<file path="config.mk">
export PLATFORM = ihp-sg13g2
export DESIGN_NAME = lcd_hd44780_responder_flat
export DESIGN_NICKNAME = d
export VERILOG_FILES = /design/src/rtl/lcd_hd44780_responder_pkg.sv /design/src/rtl/lcd_hd44780_responder_if.sv /design/src/rtl/lcd_hd44780_responder_ddram.sv /design/src/rtl/lcd_hd44780_responder.sv /design/src/flat_wrapper.sv
export SDC_FILE = /design/constraint.sdc
export NUM_CORES = 1
export LEC_CHECK = 0
export BUFFER_PORTS_ARGS = -buffer_cell sg13g2_buf_1
export CAP_MARGIN = 20
export CORE_MARGIN = 18
export CORE_UTILIZATION = 35
export DETAILED_ROUTE_END_ITERATION = 7
export GPL_TIMING_DRIVEN = 1
export PLACE_DENSITY_LB_ADDON = 0.1
export SLEW_MARGIN = 5
export SYNTH_ARGS = -nofsm -noshare
export SYNTH_HDL_FRONTEND = slang
export SYNTH_SLANG_ARGS = --single-unit
</file>
<file path="constraint.sdc">
create_clock -name clk -period 4.25 [get_ports clk]
set_clock_uncertainty 0.2 [all_clocks]
set_input_delay 0.85 -clock clk [delete_from_list [all_inputs] [get_ports clk]]
set_output_delay 0.85 -clock clk [all_outputs]
set_load 0.05 [all_outputs]
</file>
<file path="src/rtl/lcd_hd44780_responder_pkg.sv">
// Shared constants, FSM states and address-counter stepping for the HD44780 responder.
package lcd_hd44780_responder_pkg;

  localparam int unsigned ADDR_W = 7;
  localparam int unsigned DATA_W = 8;
  localparam int unsigned DEPTH  = 128;

  localparam logic [ADDR_W-1:0] LINE0_BASE    = 7'h00;
  localparam logic [ADDR_W-1:0] LINE0_LAST    = 7'h27;
  localparam logic [ADDR_W-1:0] LINE1_BASE    = 7'h40;
  localparam logic [ADDR_W-1:0] LINE1_LAST    = 7'h67;
  localparam logic [ADDR_W-1:0] ONE_LINE_LAST = 7'h4F;
  localparam logic [DATA_W-1:0] ASCII_SPACE   = 8'h20;

  typedef enum logic [1:0] {
    ST_IDLE,
    ST_EXEC,
    ST_FILL,
    ST_WAIT
  } state_t;

  typedef struct packed {
    logic              rs;
    logic [DATA_W-1:0] data;
  } host_wr_t;

  // Step the address counter by one with the display's line wrap rules.
  function automatic logic [ADDR_W-1:0] ac_step(input logic [ADDR_W-1:0] ac,
                                                input logic up, input logic two_line);
    logic [ADDR_W-1:0] r;
    if (two_line) begin
      if (up) r = (ac == LINE0_LAST) ? LINE1_BASE : (ac == LINE1_LAST) ? LINE0_BASE : ac + 7'd1;
      else    r = (ac == LINE0_BASE) ? LINE1_LAST : (ac == LINE1_BASE) ? LINE0_LAST : ac - 7'd1;
    end else begin
      if (up) r = (ac == ONE_LINE_LAST) ? LINE0_BASE : ac + 7'd1;
      else    r = (ac == LINE0_BASE) ? ONE_LINE_LAST : ac - 7'd1;
    end
    return r;
  endfunction

endpackage

</file>
<file path="src/rtl/lcd_hd44780_responder_if.sv">
// Host-side 8-bit write-only HD44780 bus.
interface lcd_hd44780_responder_if;
  import lcd_hd44780_responder_pkg::*;

  logic              en;
  logic              rs;
  logic [DATA_W-1:0] data;

  modport master (output en, output rs, output data);
  modport slave  (input en, input rs, input data);
endinterface

</file>
<file path="src/rtl/lcd_hd44780_responder_ddram.sv">
// 128x8 display data RAM: one synchronous write port, one registered scan read port.
module lcd_hd44780_responder_ddram
  import lcd_hd44780_responder_pkg::*;
(
  input  logic              clk,
  input  logic              rst,
  input  logic              i_we,
  input  logic [ADDR_W-1:0] i_waddr,
  input  logic [DATA_W-1:0] i_wdata,
  input  logic [ADDR_W-1:0] i_raddr,
  output logic [DATA_W-1:0] o_rdata
);

  logic [DATA_W-1:0] r_mem [DEPTH];
  logic [DATA_W-1:0] r_rdata;

  always_ff @(posedge clk) begin
    if (i_we) r_mem[i_waddr] <= i_wdata;
  end

  // Reads in the same cycle as a write to that address return the old byte.
  always_ff @(posedge clk or negedge rst) begin
    if (!rst) r_rdata <= '0;
    else      r_rdata <= r_mem[i_raddr];
  end

  assign o_rdata = r_rdata;

endmodule

</file>
<file path="src/rtl/lcd_hd44780_responder.sv">
// Display-side HD44780 stand-in: syncs the host bus, commits writes on en falling edge,
// executes them against DDRAM and mode registers and models busy time.
module lcd_hd44780_responder
  import lcd_hd44780_responder_pkg::*;
#(
  parameter int unsigned MIN_EN_HIGH  = 8,
  parameter int unsigned EXEC_CYCLES  = 1000,
  parameter int unsigned CLEAR_CYCLES = 80000
) (
  input  logic                   clk,
  input  logic                   rst,
  lcd_hd44780_responder_if.slave bus,
  input  logic [ADDR_W-1:0]      rd_addr,
  output logic [DATA_W-1:0]      rd_data,
  output logic                   busy,
  output logic [ADDR_W-1:0]      cur_addr,
  output logic                   disp_on,
  output logic                   cursor_on,
  output logic                   blink_on,
  output logic                   incr,
  output logic                   two_line,
  output logic                   wr_stb,
  output logic                   err
);

  localparam int unsigned HI_W  = $clog2(MIN_EN_HIGH + 2);
  localparam int unsigned CNT_W = 32;
  // Remaining WAIT cycles once EXEC (and FILL) have been spent.
  localparam logic [CNT_W-1:0] EXEC_WAIT  = CNT_W'((EXEC_CYCLES > 2) ? EXEC_CYCLES - 2 : 0);
  localparam logic [CNT_W-1:0] CLEAR_WAIT = CNT_W'((CLEAR_CYCLES > 2) ? CLEAR_CYCLES - 2 : 0);
  localparam logic [CNT_W-1:0] FILL_WAIT  = CNT_W'((CLEAR_CYCLES > 82) ? CLEAR_CYCLES - 82 : 0);

  logic              r_en_m, r_en_s, r_en_d;
  logic              r_rs_m, r_rs_s;
  logic [DATA_W-1:0] r_data_m, r_data_s;
  logic [HI_W-1:0]   r_hi;

  state_t            r_state, w_state_nxt;
  logic [CNT_W-1:0]  r_cnt, w_cnt_nxt;
  host_wr_t          r_cmd, w_cmd_nxt;
  logic [ADDR_W-1:0] r_ac, w_ac_nxt;
  logic [ADDR_W-1:0] r_fill, w_fill_nxt;
  logic              r_n, w_n_nxt, r_d, w_d_nxt, r_c, w_c_nxt, r_b, w_b_nxt, r_i, w_i_nxt;
  logic              r_busy, w_busy_nxt;
  logic              r_wr_stb, w_wr_stb_nxt;
  logic              r_err, w_err_nxt;

  logic              w_fall, w_long, w_we;
  logic [ADDR_W-1:0] w_waddr;
  logic [DATA_W-1:0] w_wdata;

  // Two-flop sync on every bus line keeps rs/data aligned with en; high-width counter saturates.
  always_ff @(posedge clk or negedge rst) begin
    if (!rst) begin
      r_en_m <= 1'b0; r_en_s <= 1'b0; r_en_d <= 1'b0;
      r_rs_m <= 1'b0; r_rs_s <= 1'b0;
      r_data_m <= '0; r_data_s <= '0;
      r_hi <= '0;
    end else begin
      r_en_m <= bus.en;   r_en_s <= r_en_m;   r_en_d <= r_en_s;
      r_rs_m <= bus.rs;   r_rs_s <= r_rs_m;
      r_data_m <= bus.data; r_data_s <= r_data_m;
      if (!r_en_s)                           r_hi <= '0;
      else if (r_hi != HI_W'(MIN_EN_HIGH))   r_hi <= r_hi + HI_W'(1);
    end
  end

  assign w_fall = r_en_d & ~r_en_s;
  assign w_long = (r_hi >= HI_W'(MIN_EN_HIGH));

  always_ff @(posedge clk or negedge rst) begin
    if (!rst) begin
      r_state <= ST_IDLE; r_cnt <= '0; r_cmd <= '0; r_ac <= '0; r_fill <= '0;
      r_n <= 1'b0; r_d <= 1'b0; r_c <= 1'b0; r_b <= 1'b0; r_i <= 1'b1;
      r_busy <= 1'b0; r_wr_stb <= 1'b0; r_err <= 1'b0;
    end else begin
      r_state <= w_state_nxt; r_cnt <= w_cnt_nxt; r_cmd <= w_cmd_nxt; r_ac <= w_ac_nxt;
      r_fill <= w_fill_nxt;
      r_n <= w_n_nxt; r_d <= w_d_nxt; r_c <= w_c_nxt; r_b <= w_b_nxt; r_i <= w_i_nxt;
      r_busy <= w_busy_nxt; r_wr_stb <= w_wr_stb_nxt; r_err <= w_err_nxt;
    end
  end

  always_comb begin
    w_state_nxt = r_state;  w_cnt_nxt = r_cnt;  w_cmd_nxt = r_cmd;  w_ac_nxt = r_ac;
    w_fill_nxt = r_fill;
    w_n_nxt = r_n; w_d_nxt = r_d; w_c_nxt = r_c; w_b_nxt = r_b; w_i_nxt = r_i;
    w_wr_stb_nxt = 1'b0; w_err_nxt = 1'b0;
    w_we = 1'b0; w_waddr = r_ac; w_wdata = r_cmd.data;

    // Commit: busy is sampled as registered, so an edge coinciding with busy release is rejected.
    if (w_fall) begin
      if (r_busy || !w_long) begin
        w_err_nxt = 1'b1;
      end else begin
        w_wr_stb_nxt = 1'b1;
        w_cmd_nxt    = '{rs: r_rs_s, data: r_data_s};
        w_state_nxt  = ST_EXEC;
      end
    end

    case (r_state)
      ST_EXEC: begin
        w_state_nxt = ST_WAIT;
        w_cnt_nxt   = EXEC_WAIT;
        if (r_cmd.rs) begin
          w_we     = 1'b1;
          w_ac_nxt = ac_step(r_ac, r_i, r_n);
        end else begin
          casez (r_cmd.data)
            8'b1???????: w_ac_nxt = r_cmd.data[6:0];
            8'b01??????: ;
            8'b001?????: w_n_nxt = r_cmd.data[3];
            8'b0001????: w_ac_nxt = ac_step(r_ac, r_cmd.data[2], r_n);
            8'b00001???: {w_d_nxt, w_c_nxt, w_b_nxt} = r_cmd.data[2:0];
            8'b000001??: w_i_nxt = r_cmd.data[1];
            8'b0000001?: begin
              w_ac_nxt  = '0;
              w_cnt_nxt = CLEAR_WAIT;
            end
            8'b00000001: begin
              w_state_nxt = ST_FILL;
              w_fill_nxt  = LINE0_BASE;
            end
            default: ;
          endcase
        end
      end
      ST_FILL: begin
        w_we    = 1'b1;
        w_waddr = r_fill;
        w_wdata = ASCII_SPACE;
        if (r_fill == LINE1_LAST) begin
          w_state_nxt = ST_WAIT;
          w_cnt_nxt   = FILL_WAIT;
          w_ac_nxt    = '0;
          w_i_nxt     = 1'b1;
        end else begin
          w_fill_nxt = ac_step(r_fill, 1'b1, 1'b1);
        end
      end
      ST_WAIT: begin
        if (r_cnt == '0) w_state_nxt = ST_IDLE;
        else             w_cnt_nxt   = r_cnt - CNT_W'(1);
      end
      default: ;
    endcase

    w_busy_nxt = (w_state_nxt != ST_IDLE);
  end

  lcd_hd44780_responder_ddram u_ddram (
    .clk     (clk),
    .rst     (rst),
    .i_we    (w_we),
    .i_waddr (w_waddr),
    .i_wdata (w_wdata),
    .i_raddr (rd_addr),
    .o_rdata (rd_data)
  );

  assign busy      = r_busy;
  assign cur_addr  = r_ac;
  assign disp_on   = r_d;
  assign cursor_on = r_c;
  assign blink_on  = r_b;
  assign incr      = r_i;
  assign two_line  = r_n;
  assign wr_stb    = r_wr_stb;
  assign err       = r_err;

endmodule

</file>
<file path="src/flat_wrapper.sv">
// flat-port wrapper written by rule: the top's interface ports become plain ports
module lcd_hd44780_responder_flat import lcd_hd44780_responder_pkg::*;
#(
  parameter int unsigned MIN_EN_HIGH  = 8,
  parameter int unsigned EXEC_CYCLES  = 1000,
  parameter int unsigned CLEAR_CYCLES = 80000
)
  (clk, rst, rd_addr, rd_data, busy, cur_addr, disp_on, cursor_on, blink_on, incr, two_line, wr_stb, err, bus_en, bus_rs, bus_data);
  lcd_hd44780_responder_if bus_i ();
  input  logic clk;
  input  logic rst;
  input  logic [ADDR_W-1:0] rd_addr;
  output logic [DATA_W-1:0] rd_data;
  output logic busy;
  output logic [ADDR_W-1:0] cur_addr;
  output logic disp_on;
  output logic cursor_on;
  output logic blink_on;
  output logic incr;
  output logic two_line;
  output logic wr_stb;
  output logic err;
  input wire logic [$bits(bus_i.en)-1:0] bus_en;
  input wire logic [$bits(bus_i.rs)-1:0] bus_rs;
  input wire logic [$bits(bus_i.data)-1:0] bus_data;
  assign bus_i.en = bus_en;
  assign bus_i.rs = bus_rs;
  assign bus_i.data = bus_data;
  lcd_hd44780_responder #(.MIN_EN_HIGH(MIN_EN_HIGH), .EXEC_CYCLES(EXEC_CYCLES), .CLEAR_CYCLES(CLEAR_CYCLES)) u_core (.clk(clk), .rst(rst), .bus(bus_i), .rd_addr(rd_addr), .rd_data(rd_data), .busy(busy), .cur_addr(cur_addr), .disp_on(disp_on), .cursor_on(cursor_on), .blink_on(blink_on), .incr(incr), .two_line(two_line), .wr_stb(wr_stb), .err(err));
endmodule
</file>
==> metrics.txt, run 1 <==
initial antenna violation count=1; largest net degree at the start of global routing=17; reg2reg start=u_core.r_state[1]$_DFF_PN0_; maximum VDD drop=5465 uV; count of cells along the worst register-to-register path=10; min-delay worst type=reg -> reg; TNS Setup=0 ns; ratio of cells with drive above 1 in the final layout=0.05043; Final Max Tran Viols=0; via/cell ratio=6.169; clock share of power=0.393; violated checks=max-fanout violations; max-fanout violation count=1; CP required=4.34 ns; Hold WS=0.06278 ns; min cycle time layout=about 3.3 ns; DRC Markers=0; slew margin rel.=0.4997; GP Congestion=roughly 0.46; Worst-Skew Late Latency=0.44 ns; sw frac=0.1746; overflow left after global routing=0; Root Buffer=buf_16; Top FF cell, synth=dfrbpq_1; Clock Path Buffers=4; Power per Cell Area=236.1 nW/um^2; Setup crit start=rd_addr[2]; initial DRC count=1443; # IOs=42; CTS tree=done; Final Cycle Share=0.7734; Initial Utilization=0.3512; crit path launch type=primary input; max-cap check violation count=0; Hold Startpoint=u_core.r_en_s$_DFF_PN0_; first-pass GRT wire length=329000 um; Final nets=5797; Routed wire per std cell=just over 40 um; Tightest Pin Transition=1.254 ns; Layout Cells excl Fill=about 5800; core area=280400 sq um; ANT cells=0; final core occ=0.4038; final setup fails=0; CP Max Fanout=8; proportion of power drawn by combinational gates=0.062; P_sw=4.669 mW; Mapped Area=roughly 99000 sq um; Routed WL=233400 um; Setup CP Type=in -> reg; Critical Path Sink Type=register; dpl cells=5576; sequential-to-total area share from yosys stat=0.5580; register share of total power=0.545; Routed Antenna Nets=0; CP Data Arrival Time=3.37 ns; TritonCTS Buffers=190; htree depth=5; RSZ-0062 raised after global routing=no; Tapcell Cnt=0; Power Internal=about 22 mW; Synth cell types=40; syn avg cell area=22.04 sq um; status=complete, but fails checks; Hold Path Depth=0; Port Buffers=between 40 and 50; Filler cells=16630; Final HPWL DP=176100 um; Multi-input gate area=36580 sq um; Vias=about 36000; Area growth syn-to-layout=14.95%; Post-Syn Instances=4469; clock-pin slew on the worst setup and hold paths=0.03 ns; register area=54970 sq um; die extent in y=about 570 um; fmax=roughly 300 MHz; PostCTS Resize Cnt=0; Sink Count=~1100; GRT Overall Usage=0.09274; chip width=566.5 um; std cell rows=140; number of global-route vias before repair=37930; Pleak=roughly 11000 nW; final hold violation count=0; Yosys warnings=1; synthesized flop and latch total=1122; die footprint=320900 sq um; router iterations before antenna repair=5
[power by group through the flow]
stage	sequential [mW]	combinational, mW	clock [mW]
after floorplan	14.7	1.26	0
after global placement	14.7	1.65	0
after detailed placement	14.7	1.64	0
after CTS	14.6	1.66	10.6
after global routing	14.6	1.81	11.0
final	14.6	1.65	10.5
[what timing repair did]
action,CTS,global route
hold endpoints to repair,10,0
hold buffers,10,0
setup buffers,0,0
[final cells by class]
class	count	area share
Tie cell	1024	0.06564
Timing Repair Buffer	627	0.04269
Inverter	29	0.001442
Clock buffer	204	0.08173
Multi-Input combinational cell	2784	0.3231
Sequential cell	1122	0.4854
[sequential cells by signal (all words and copies together) (netlist names), 2 cells and up]
| name | flops |
|---|---|
| u_core.u_ddram.r_mem | 1024 |
| u_core.r_cnt | 32 |
| u_core.r_cmd | 9 |
| u_core.r_data_m | 8 |
| u_core.r_data_s | 8 |
| u_core.u_ddram.o_rdata | 8 |
| u_core.cur_addr | 7 |
| u_core.r_fill | 7 |
| u_core.r_hi | 4 |
| u_core.r_state | 2 |
[metal layers]
layer   wire length, um  GRT usage  vias up
Metal1                -          -    18440
Metal2           115800     0.2056    16940
Metal3           114500     0.1668      318
Metal4             2557  0.0005370       16
Metal5              552  0.0007557        -
[cell usage in the layout, fill, tap and decap left out, drive strengths merged]
cell type	n
nor2	207
dfrbpq	1122
a21oi	130
dlygate4sd3	10
nand4	16
mux2	515
xor2	1
buf	821
nor4	12
or3	2
tiehi	1024
nand2b	68
xnor2	6
o21ai	634
and2	35
inv	29
or2	9
nand3	42
or4	1
a21o	23
a221oi	35
a22oi	36
nor2b	31
nand3b	7
nand2	667
mux4	261
and3	9
nor3	36
and4	1
[final timing paths]
path	slack, ns	end
min	0.06	u_core.r_en_d$_DFF_PN0_
max	0.96	u_core.u_ddram.o_rdata[4]$_DFF_PN0_
max reg2reg	1.22	u_core.u_ddram.r_mem[35][2]$_DFFE_PP_
min reg2reg	0.06	u_core.r_en_d$_DFF_PN0_
max in group asynchronous	2.35	u_core.r_cnt[24]$_DFFE_PN0P_
min in group asynchronous	0.74	u_core.r_data_m[4]$_DFF_PN0_
[per-stage QoR]
| stage | total power, mW | instance area (sq um) | setup WS [ns] |
|---|---|---|---|
| 2_1_floorplan | 15.92 | 105900 | 1.899 |
| 3_3_place_gp | 16.35 | 103800 | 0.4612 |
| 3_5_place_dp | 16.35 | 103800 | 0.4466 |
| 4_1_cts | 26.83 | 113200 | 1.009 |
| 5_1_grt | 27.40 | 113200 | 0.8508 |
| 6_report | 26.74 | 113200 | 0.9631 |
[Yosys cell counts, types with 7 or more instances]
master	number	share of area
buf_1	152	0.011
nor3_1	31	0.0029
a22oi_1	36	0.0040
a221oi_1	35	0.0052
mux4_1	261	0.10
buf_8	73	0.017
buf_2	99	0.0091
buf_4	208	0.031
and3_1	9	0.0012
nor2_1	196	0.014
o21ai_1	634	0.058
inv_1	28	0.0015
a21oi_1	127	0.012
a21o_1	23	0.0030
nor2b_1	30	0.0028
mux2_1	515	0.095
nor2_2	11	0.0012
nor4_1	8	0.00088
dfrbpq_1	1122	0.56
or2_1	9	0.00083
nand4_1	16	0.0018
and2_1	35	0.0032
nand2b_1	66	0.0061
nand3_1	42	0.0039
nand3b_1	7	0.00090
nand2_1	666	0.049
[critical path: stages]
cell	delay, ns
buf_1	0.27
buf_4	0.26
buf_1	0.27
buf_1	0.29
mux4_1	0.33
mux2_1	0.13
o21ai_1	0.09
a21oi_1	0.14
nor4_1	0.54
nand4_1	0.19
[cell families (layout without fill, tap and decap cells)]
family                 after synthesis  after routing  synth area share
AND/OR/NAND/NOR                   1143           1143           0.09186
flip-flops                        1122           1122            0.5580
AO/OA/AOI/OAI                      858            858           0.08262
multiplexers                       776            776            0.1958
buffers and inverters              562            860           0.07057
XOR/XNOR                             7              7          0.001032
other                                1           1024        0.00007368
(Power assumes the default switching activity.)
==> run 2: changes to the inputs <==
- clock period: 4.25 -> 3.2 ns (I/O delays scaled with it)
==> run 2 against run 1 <==
Against the previous run: the run ends with negative hold slack, max-fanout violations unresolved; utilization rose by 0.40 points; register-to-register slack lost 0.63 ns; clock power increased by 32%; count of clock-buffer cells in the layout stayed put; total power up 33%; critical path depth down 1; sequential power rose by 33%; via count grew 0.38%; setup slack worse by 0.37 ns; first-iteration DRC count is 12% higher; wire length about the same; combinational power is 36% higher.
==> metrics.txt, run 2 (synthesized netlist as in run 1, its figures left out) <==
status=complete, but fails checks; violated checks=negative hold slack, max-fanout violations; Final Max Tran Viols=0 (unchanged); GP Congestion=0.4613 (-0.28%); Final nets=5869 (+1.2%); Tightest Pin Transition=1.011 ns (-0.2432 ns); max-fanout violation count=1 (unchanged); ratio of cells with drive above 1 in the final layout=0.06619 (+0.01576); initial antenna violation count=5 (+4); Tapcell Cnt=0 (unchanged); Area growth syn-to-layout=16.08%; CP Data Arrival Time=2.70 ns (-0.67 ns); min-delay worst type=reg -> reg; Routed WL=233500 um (about the same); Pleak=11050 nW (-0.60%); Sink Count=1122 (unchanged); pre-CTS setup slack=0.2760 ns (-0.1706 ns); Reg with most FFs=u_core.u_ddram.r_mem; max-cap check violation count=0 (unchanged); number of global-route vias before repair=37990 (+0.15%); Power per Cell Area=311.0 nW/um^2 (+32%); Routed wire per std cell=39.83 um (-1.2%); min cycle time layout=2.607 ns; TNS Setup=0 ns (unchanged); TritonCTS Buffers=190 (unchanged); Initial Utilization=0.3512 (unchanged); Clock Path Buffers=4 (unchanged); Port Buffers=41 (unchanged); die extent in y=566.5 um (unchanged); top flop regs=u_core.u_ddram.r_mem (1024), u_core.r_cnt (32), u_core.r_cmd (9); RSZ-0062 raised after global routing=no; CP required=3.30 ns (-1.04 ns); Filler cells=16640 (+0.060%); Layout Cells excl Fill=5862 (+1.2%); total power=35.56 mW (+33%); overflow left after global routing=0 (unchanged); htree depth=5 (unchanged); CP Max Fanout=8 (unchanged); initial DRC count=1623 (+12%); most common cell after layout, fill and taps aside=dfrbpq_1; core area=280400 sq um (unchanged); register area=54970 sq um (unchanged); Hold WS=-0.003908 ns (-0.06669 ns); fmax=383.6 MHz; first-pass GRT wire length=328000 um (-0.31%); Post-CTS Setup Inserts=0 (unchanged); Multi-input gate area=36580 sq um (unchanged); # IOs=42 (unchanged); Setup CP Type=reg -> reg; slew margin rel.=0.5967 (+0.09698); std cell rows=140 (unchanged); maximum VDD drop=5582 uV (+2.1%); largest net degree at the start of global routing=17 (unchanged); ANT cells=0 (unchanged); Vias=35850 (+0.38%); DRC Markers=0 (unchanged); die footprint=320900 sq um (unchanged); crit path launch type=register; Routed Antenna Nets=0 (unchanged); Root Buffer=buf_16; dpl cells=5639 (+1.1%); final worst slack=0.5928 ns (-0.3703 ns); Worst-Skew Late Latency=0.44 ns (about the same); Critical Path Sink Type=register; clock-pin slew on the worst setup and hold paths=0.03 ns (about the same); CTS tree=done; Final Cycle Share=0.8147; via/cell ratio=6.116 (-0.86%); Final HPWL DP=178000 um (+1.1%); final setup fails=0 (unchanged); GRT Overall Usage=0.09237 (-0.0003647); chip width=566.5 um (unchanged); most frequent cells in the layout=dfrbpq_1, tiehi, nand2_1, o21ai_1, buf_1; final hold violation count=1 (+1); max reg flops=1024 (unchanged); router iterations before antenna repair=4 (-1)
## run 2: cell count changes in the layout (fill, tap and decap cells not counted), sizes merged
cell	previous run	this run
buf	821	884
dlygate4sd3	10	19
## run 2: through the flow
stage	instance area (sq um)	utilization	hold WS [ns]
final	114300	0.4077	-0.003908
after global routing	114300	0.4077	0.01199
after CTS	114300	0.4077	0.001842
after detailed placement	104800	0.3736	-0.01578
after global placement	104800	0.3736	-0.01571
after floorplan	105900	-	-0.01642
## run 2: worst paths after layout
| kind | cells past startpoint | slack, ns | endpoint | start |
|---|---|---|---|---|
| max | 9 | 0.59 | u_core.u_ddram.r_mem[15][6]$_DFFE_PP_ | u_core.r_state[0]$_DFF_PN0_ |
| min | 0 | -0.004 | u_core.r_data_s[4]$_DFF_PN0_ | u_core.r_data_m[4]$_DFF_PN0_ |
| max reg2reg | 9 | 0.59 | u_core.u_ddram.r_mem[15][6]$_DFFE_PP_ | u_core.r_state[0]$_DFF_PN0_ |
| min reg2reg | 0 | -0.004 | u_core.r_data_s[4]$_DFF_PN0_ | u_core.r_data_m[4]$_DFF_PN0_ |
| max in group asynchronous | 4 | 1.63 | u_core.r_cnt[26]$_DFFE_PN0P_ | rst |
| min in group asynchronous | 1 | 0.53 | u_core.incr$_DFFE_PN1P_ | rst |
## run 2: timing repair
item	CTS	global route
resized for setup	0	0
hold endpoints to repair	19	0
endpoints found under the setup margin	0	0
hold buffers	19	0
## run 2: report_power, final
| group | total (mW) | internal (mW) | switching, mW |
|---|---|---|---|
| sequential | 19.4 | 19.3 | 0.113 |
| combinational | 2.24 | 0.824 | 1.42 |
| clock | 13.9 | 9.27 | 4.66 |
| total | 35.6 | 29.4 | 6.19 |
## run 2: area by class of cell
type	count	area share
tie cells	1024	0.06500
inverters	29	0.001428
multi-input cells	2784	0.3199
repair buffers	699	0.05202
clock buffers	204	0.08093
flip-flops and latches	1122	0.4807
## run 2: metal layers
layer   wire length (um)  global-route usage  up-vias
Metal4              2331           0.0004603       12
Metal5               300           0.0002204        -
Metal1                 -                   -    18590
Metal3            114500              0.1676      343
Metal2            116300              0.2038    16910
## run 2: critical path: stages (launching register included)
cell      delay (ns)
dfrbpq_1        0.25
nand2b_1        0.22
buf_1           0.19
a21oi_1         0.11
nor2_1          0.47
buf_2           0.34
nand2_1         0.36
buf_1           0.20
nand2_1         0.06
o21ai_1         0.04
==> run 3: changes to the inputs <==
- clock period: 3.2 -> 2.44 ns (I/O delays scaled with it)
==> run 3 against run 2 <==
Against the previous run: largest cell class unchanged; final cell count up 2.3%; global-route usage about the same; sequential power rose by 31%; highest routed layer unchanged; hold slack better by 0.0024 ns; the flow still finishes with violations (negative hold slack, max-fanout violations); sequential share of layout area fell by 1.1 points; total power rose by 31%; critical endpoint is now u_core.u_ddram.r_mem[96][4]$_DFFE_PP_.
==> metrics.txt, run 3 (synthesized netlist as in run 1, its figures left out) <==
min-delay worst type=reg -> reg; Setup crit start=u_core.r_state[0]$_DFF_PN0_; slew margin rel.=0.6824 (+0.08575); first-pass GRT wire length=329600 um (+0.49%); Final HPWL DP=179700 um (+0.97%); number of global-route vias before repair=38540 (+1.5%); Area growth syn-to-layout=18.82%; Port Buffers=41 (unchanged); RSZ-0062 raised after global routing=no; Root Buffer=buf_16; Clock Path Buffers=4 (unchanged); GRT Overall Usage=0.09283 (+0.0004566); CP Buf/Inv Count=5 (+2); via/cell ratio=6.058 (-0.95%); Tapcell Cnt=0 (unchanged); maximum VDD drop=10270 uV (+84%); Metal3 WL=116100 um (+1.4%); DRC Markers=0 (unchanged); final setup fails=0 (unchanged); CP Data Arrival Time=2.36 ns (-0.34 ns); die footprint=320900 sq um (unchanged); chip width=566.5 um (unchanged); Critical Path Sink Type=register; Power per Cell Area=399.4 nW/um^2 (+28%); TNS Setup=0 ns (unchanged); CTS tree=done; max-cap check violation count=0 (unchanged); violated checks=negative hold slack, max-fanout violations; std cell rows=140 (unchanged); die extent in y=566.5 um (unchanged); TritonCTS Buffers=190 (unchanged); Filler cells=16520 (-0.73%); fmax=444.5 MHz (+16%); # IOs=42 (unchanged); Post-DP Area=107400 sq um (+2.5%); CP Max Fanout=8 (unchanged); Final Cycle Share=0.9220 (+0.1073); core area=280400 sq um (unchanged); Hold Path Depth=0 (unchanged); reg2reg start=u_core.r_state[0]$_DFF_PN0_; Initial Utilization=0.3512 (unchanged); ratio of cells with drive above 1 in the final layout=0.09618 (+0.02999); htree depth=5 (unchanged); Vias=36340 (+1.4%); Routed wire per std cell=39.03 um (-2.0%); top flop regs=u_core.u_ddram.r_mem (1024), u_core.r_cnt (32), u_core.r_cmd (9); reg2reg end=u_core.u_ddram.r_mem[96][4]$_DFFE_PP_; Setup CP Type=reg -> reg; min cycle time layout=2.250 ns (-0.3575 ns); crit path launch type=register; Reg with most FFs=u_core.u_ddram.r_mem; most frequent cells in the layout=dfrbpq_1, tiehi, nand2_1, o21ai_1, mux2_1; initial DRC count=1606 (-1.0%); ANT cells=0 (unchanged); Metal2 wire length=115400 um (-0.85%); CP required=2.55 ns (-0.75 ns); clock-pin slew on the worst setup and hold paths=0.03 ns (about the same); max-fanout violation count=1 (unchanged); overflow left after global routing=0 (unchanged); Hold Startpoint=u_core.r_data_m[3]$_DFF_PN0_; GP Congestion=0.4640 (+0.59%); Crit-path slowest cell=nor2_1; router iterations before antenna repair=5 (+1); highest metal used=Metal5; Pleak=10940 nW (-1.0%); largest net degree at the start of global routing=17 (unchanged); Routed WL=234100 um (+0.29%); Hold WS=-0.001507 ns (+0.002401 ns); max reg flops=1024 (unchanged); initial antenna violation count=1 (-4); final hold violation count=1 (unchanged); Routed Antenna Nets=0 (unchanged); most common cell after layout, fill and taps aside=dfrbpq_1; Final nets=6006 (+2.3%); Final Max Tran Viols=0 (unchanged); Sink Count=1122 (unchanged); Tightest Pin Transition=0.7963 ns (-0.2150 ns); hold path endpoint=u_core.r_data_s[3]$_DFF_PN0_; Post-Layout Inst Area=117000 sq um (+2.4%); delay-heaviest family, CP=buffers and inverters; Worst-Skew Late Latency=0.44 ns (about the same); critical path cell sequence=nand2b_1 > buf_1 > buf_1 > a21o_1 > nand2b_1 > buf_2 > buf_2 > nor2_1 > buf_8 > mux2_1; Crit path largest cell delay=0.27 ns (-0.20 ns); Worst R2R Setup Slack=0.19 ns (-0.40 ns); status=complete, but fails checks; count of cells along the worst register-to-register path=10 (+1); Metal4 WL=2650 um (+14%)
run 3: area by class of cell:
cell class	count	area, sq um	area share
clock buffers	204	9253	0.07906
inverters	29	163.3	0.001395
multi-input cells	2784	36600	0.3127
flip-flops and latches	1122	54970	0.4696
tie cells	1024	7432	0.06350
repair buffers	836	8624	0.07368
run 3: per-layer routing:
layer,track usage,up-vias
Metal2,0.2035,17090
Metal5,0,-
Metal3,0.1694,363
Metal1,-,18880
Metal4,0.0007543,6
run 3: worst max path at each step:
| stage | cells after the start | end |
|---|---|---|
| 3_3_place_gp | 10 | u_core.u_ddram.o_rdata[4]$_DFF_PN0_ |
| 5_1_grt | 7 | u_core.u_ddram.r_mem[94][2]$_DFFE_PP_ |
| 6_report | 10 | u_core.u_ddram.r_mem[96][4]$_DFFE_PP_ |
| 2_1_floorplan | 9 | u_core.u_ddram.o_rdata[0]$_DFF_PN0_ |
| 4_1_cts | 8 | u_core.u_ddram.r_mem[89][3]$_DFFE_PP_ |
| 3_5_place_dp | 11 | u_core.u_ddram.o_rdata[4]$_DFF_PN0_ |
run 3: repair_timing:
| action | CTS | global route |
|---|---|---|
| gates resized for setup | 0 | 10 |
| endpoints found under the setup margin | 0 | 116 |
| hold buffers | 19 | 0 |
| setup buffers | 0 | 3 |
| hold endpoints to repair | 19 | 0 |
run 3: report_power, final:
group          total (mW)  internal, mW  switching, mW
Sequential           25.4          25.3          0.146
Clock                18.3          12.2           6.09
Combinational        3.08          1.19           1.89
run 3: stage by stage:
stage | instances | hold slack (ns) | worst slack, ns | util | total power, mW
3_3_place_gp | 5773 | -0.01560 | -0.1803 | 0.3830 | 28.66
6_report | 5999 | -0.001507 | 0.1903 | 0.4174 | 46.75
2_1_floorplan | 5492 | -0.01642 | 0.4505 | - | 27.74
5_1_grt | 5999 | 0.001793 | 0.005555 | 0.4174 | 47.93
3_5_place_dp | 5773 | -0.01578 | -0.1447 | 0.3830 | 28.66
4_1_cts | 5996 | 0.0004163 | 0.05874 | 0.4171 | 46.92
run 3: worst reg2reg max path: stages, from the launching register on:
cell,delay (ns)
dfrbpq_1,0.25
nand2b_1,0.12
buf_1,0.17
buf_1,0.17
a21o_1,0.16
nand2b_1,0.08
buf_2,0.14
buf_2,0.22
nor2_1,0.28
buf_8,0.17
mux2_1,0.17
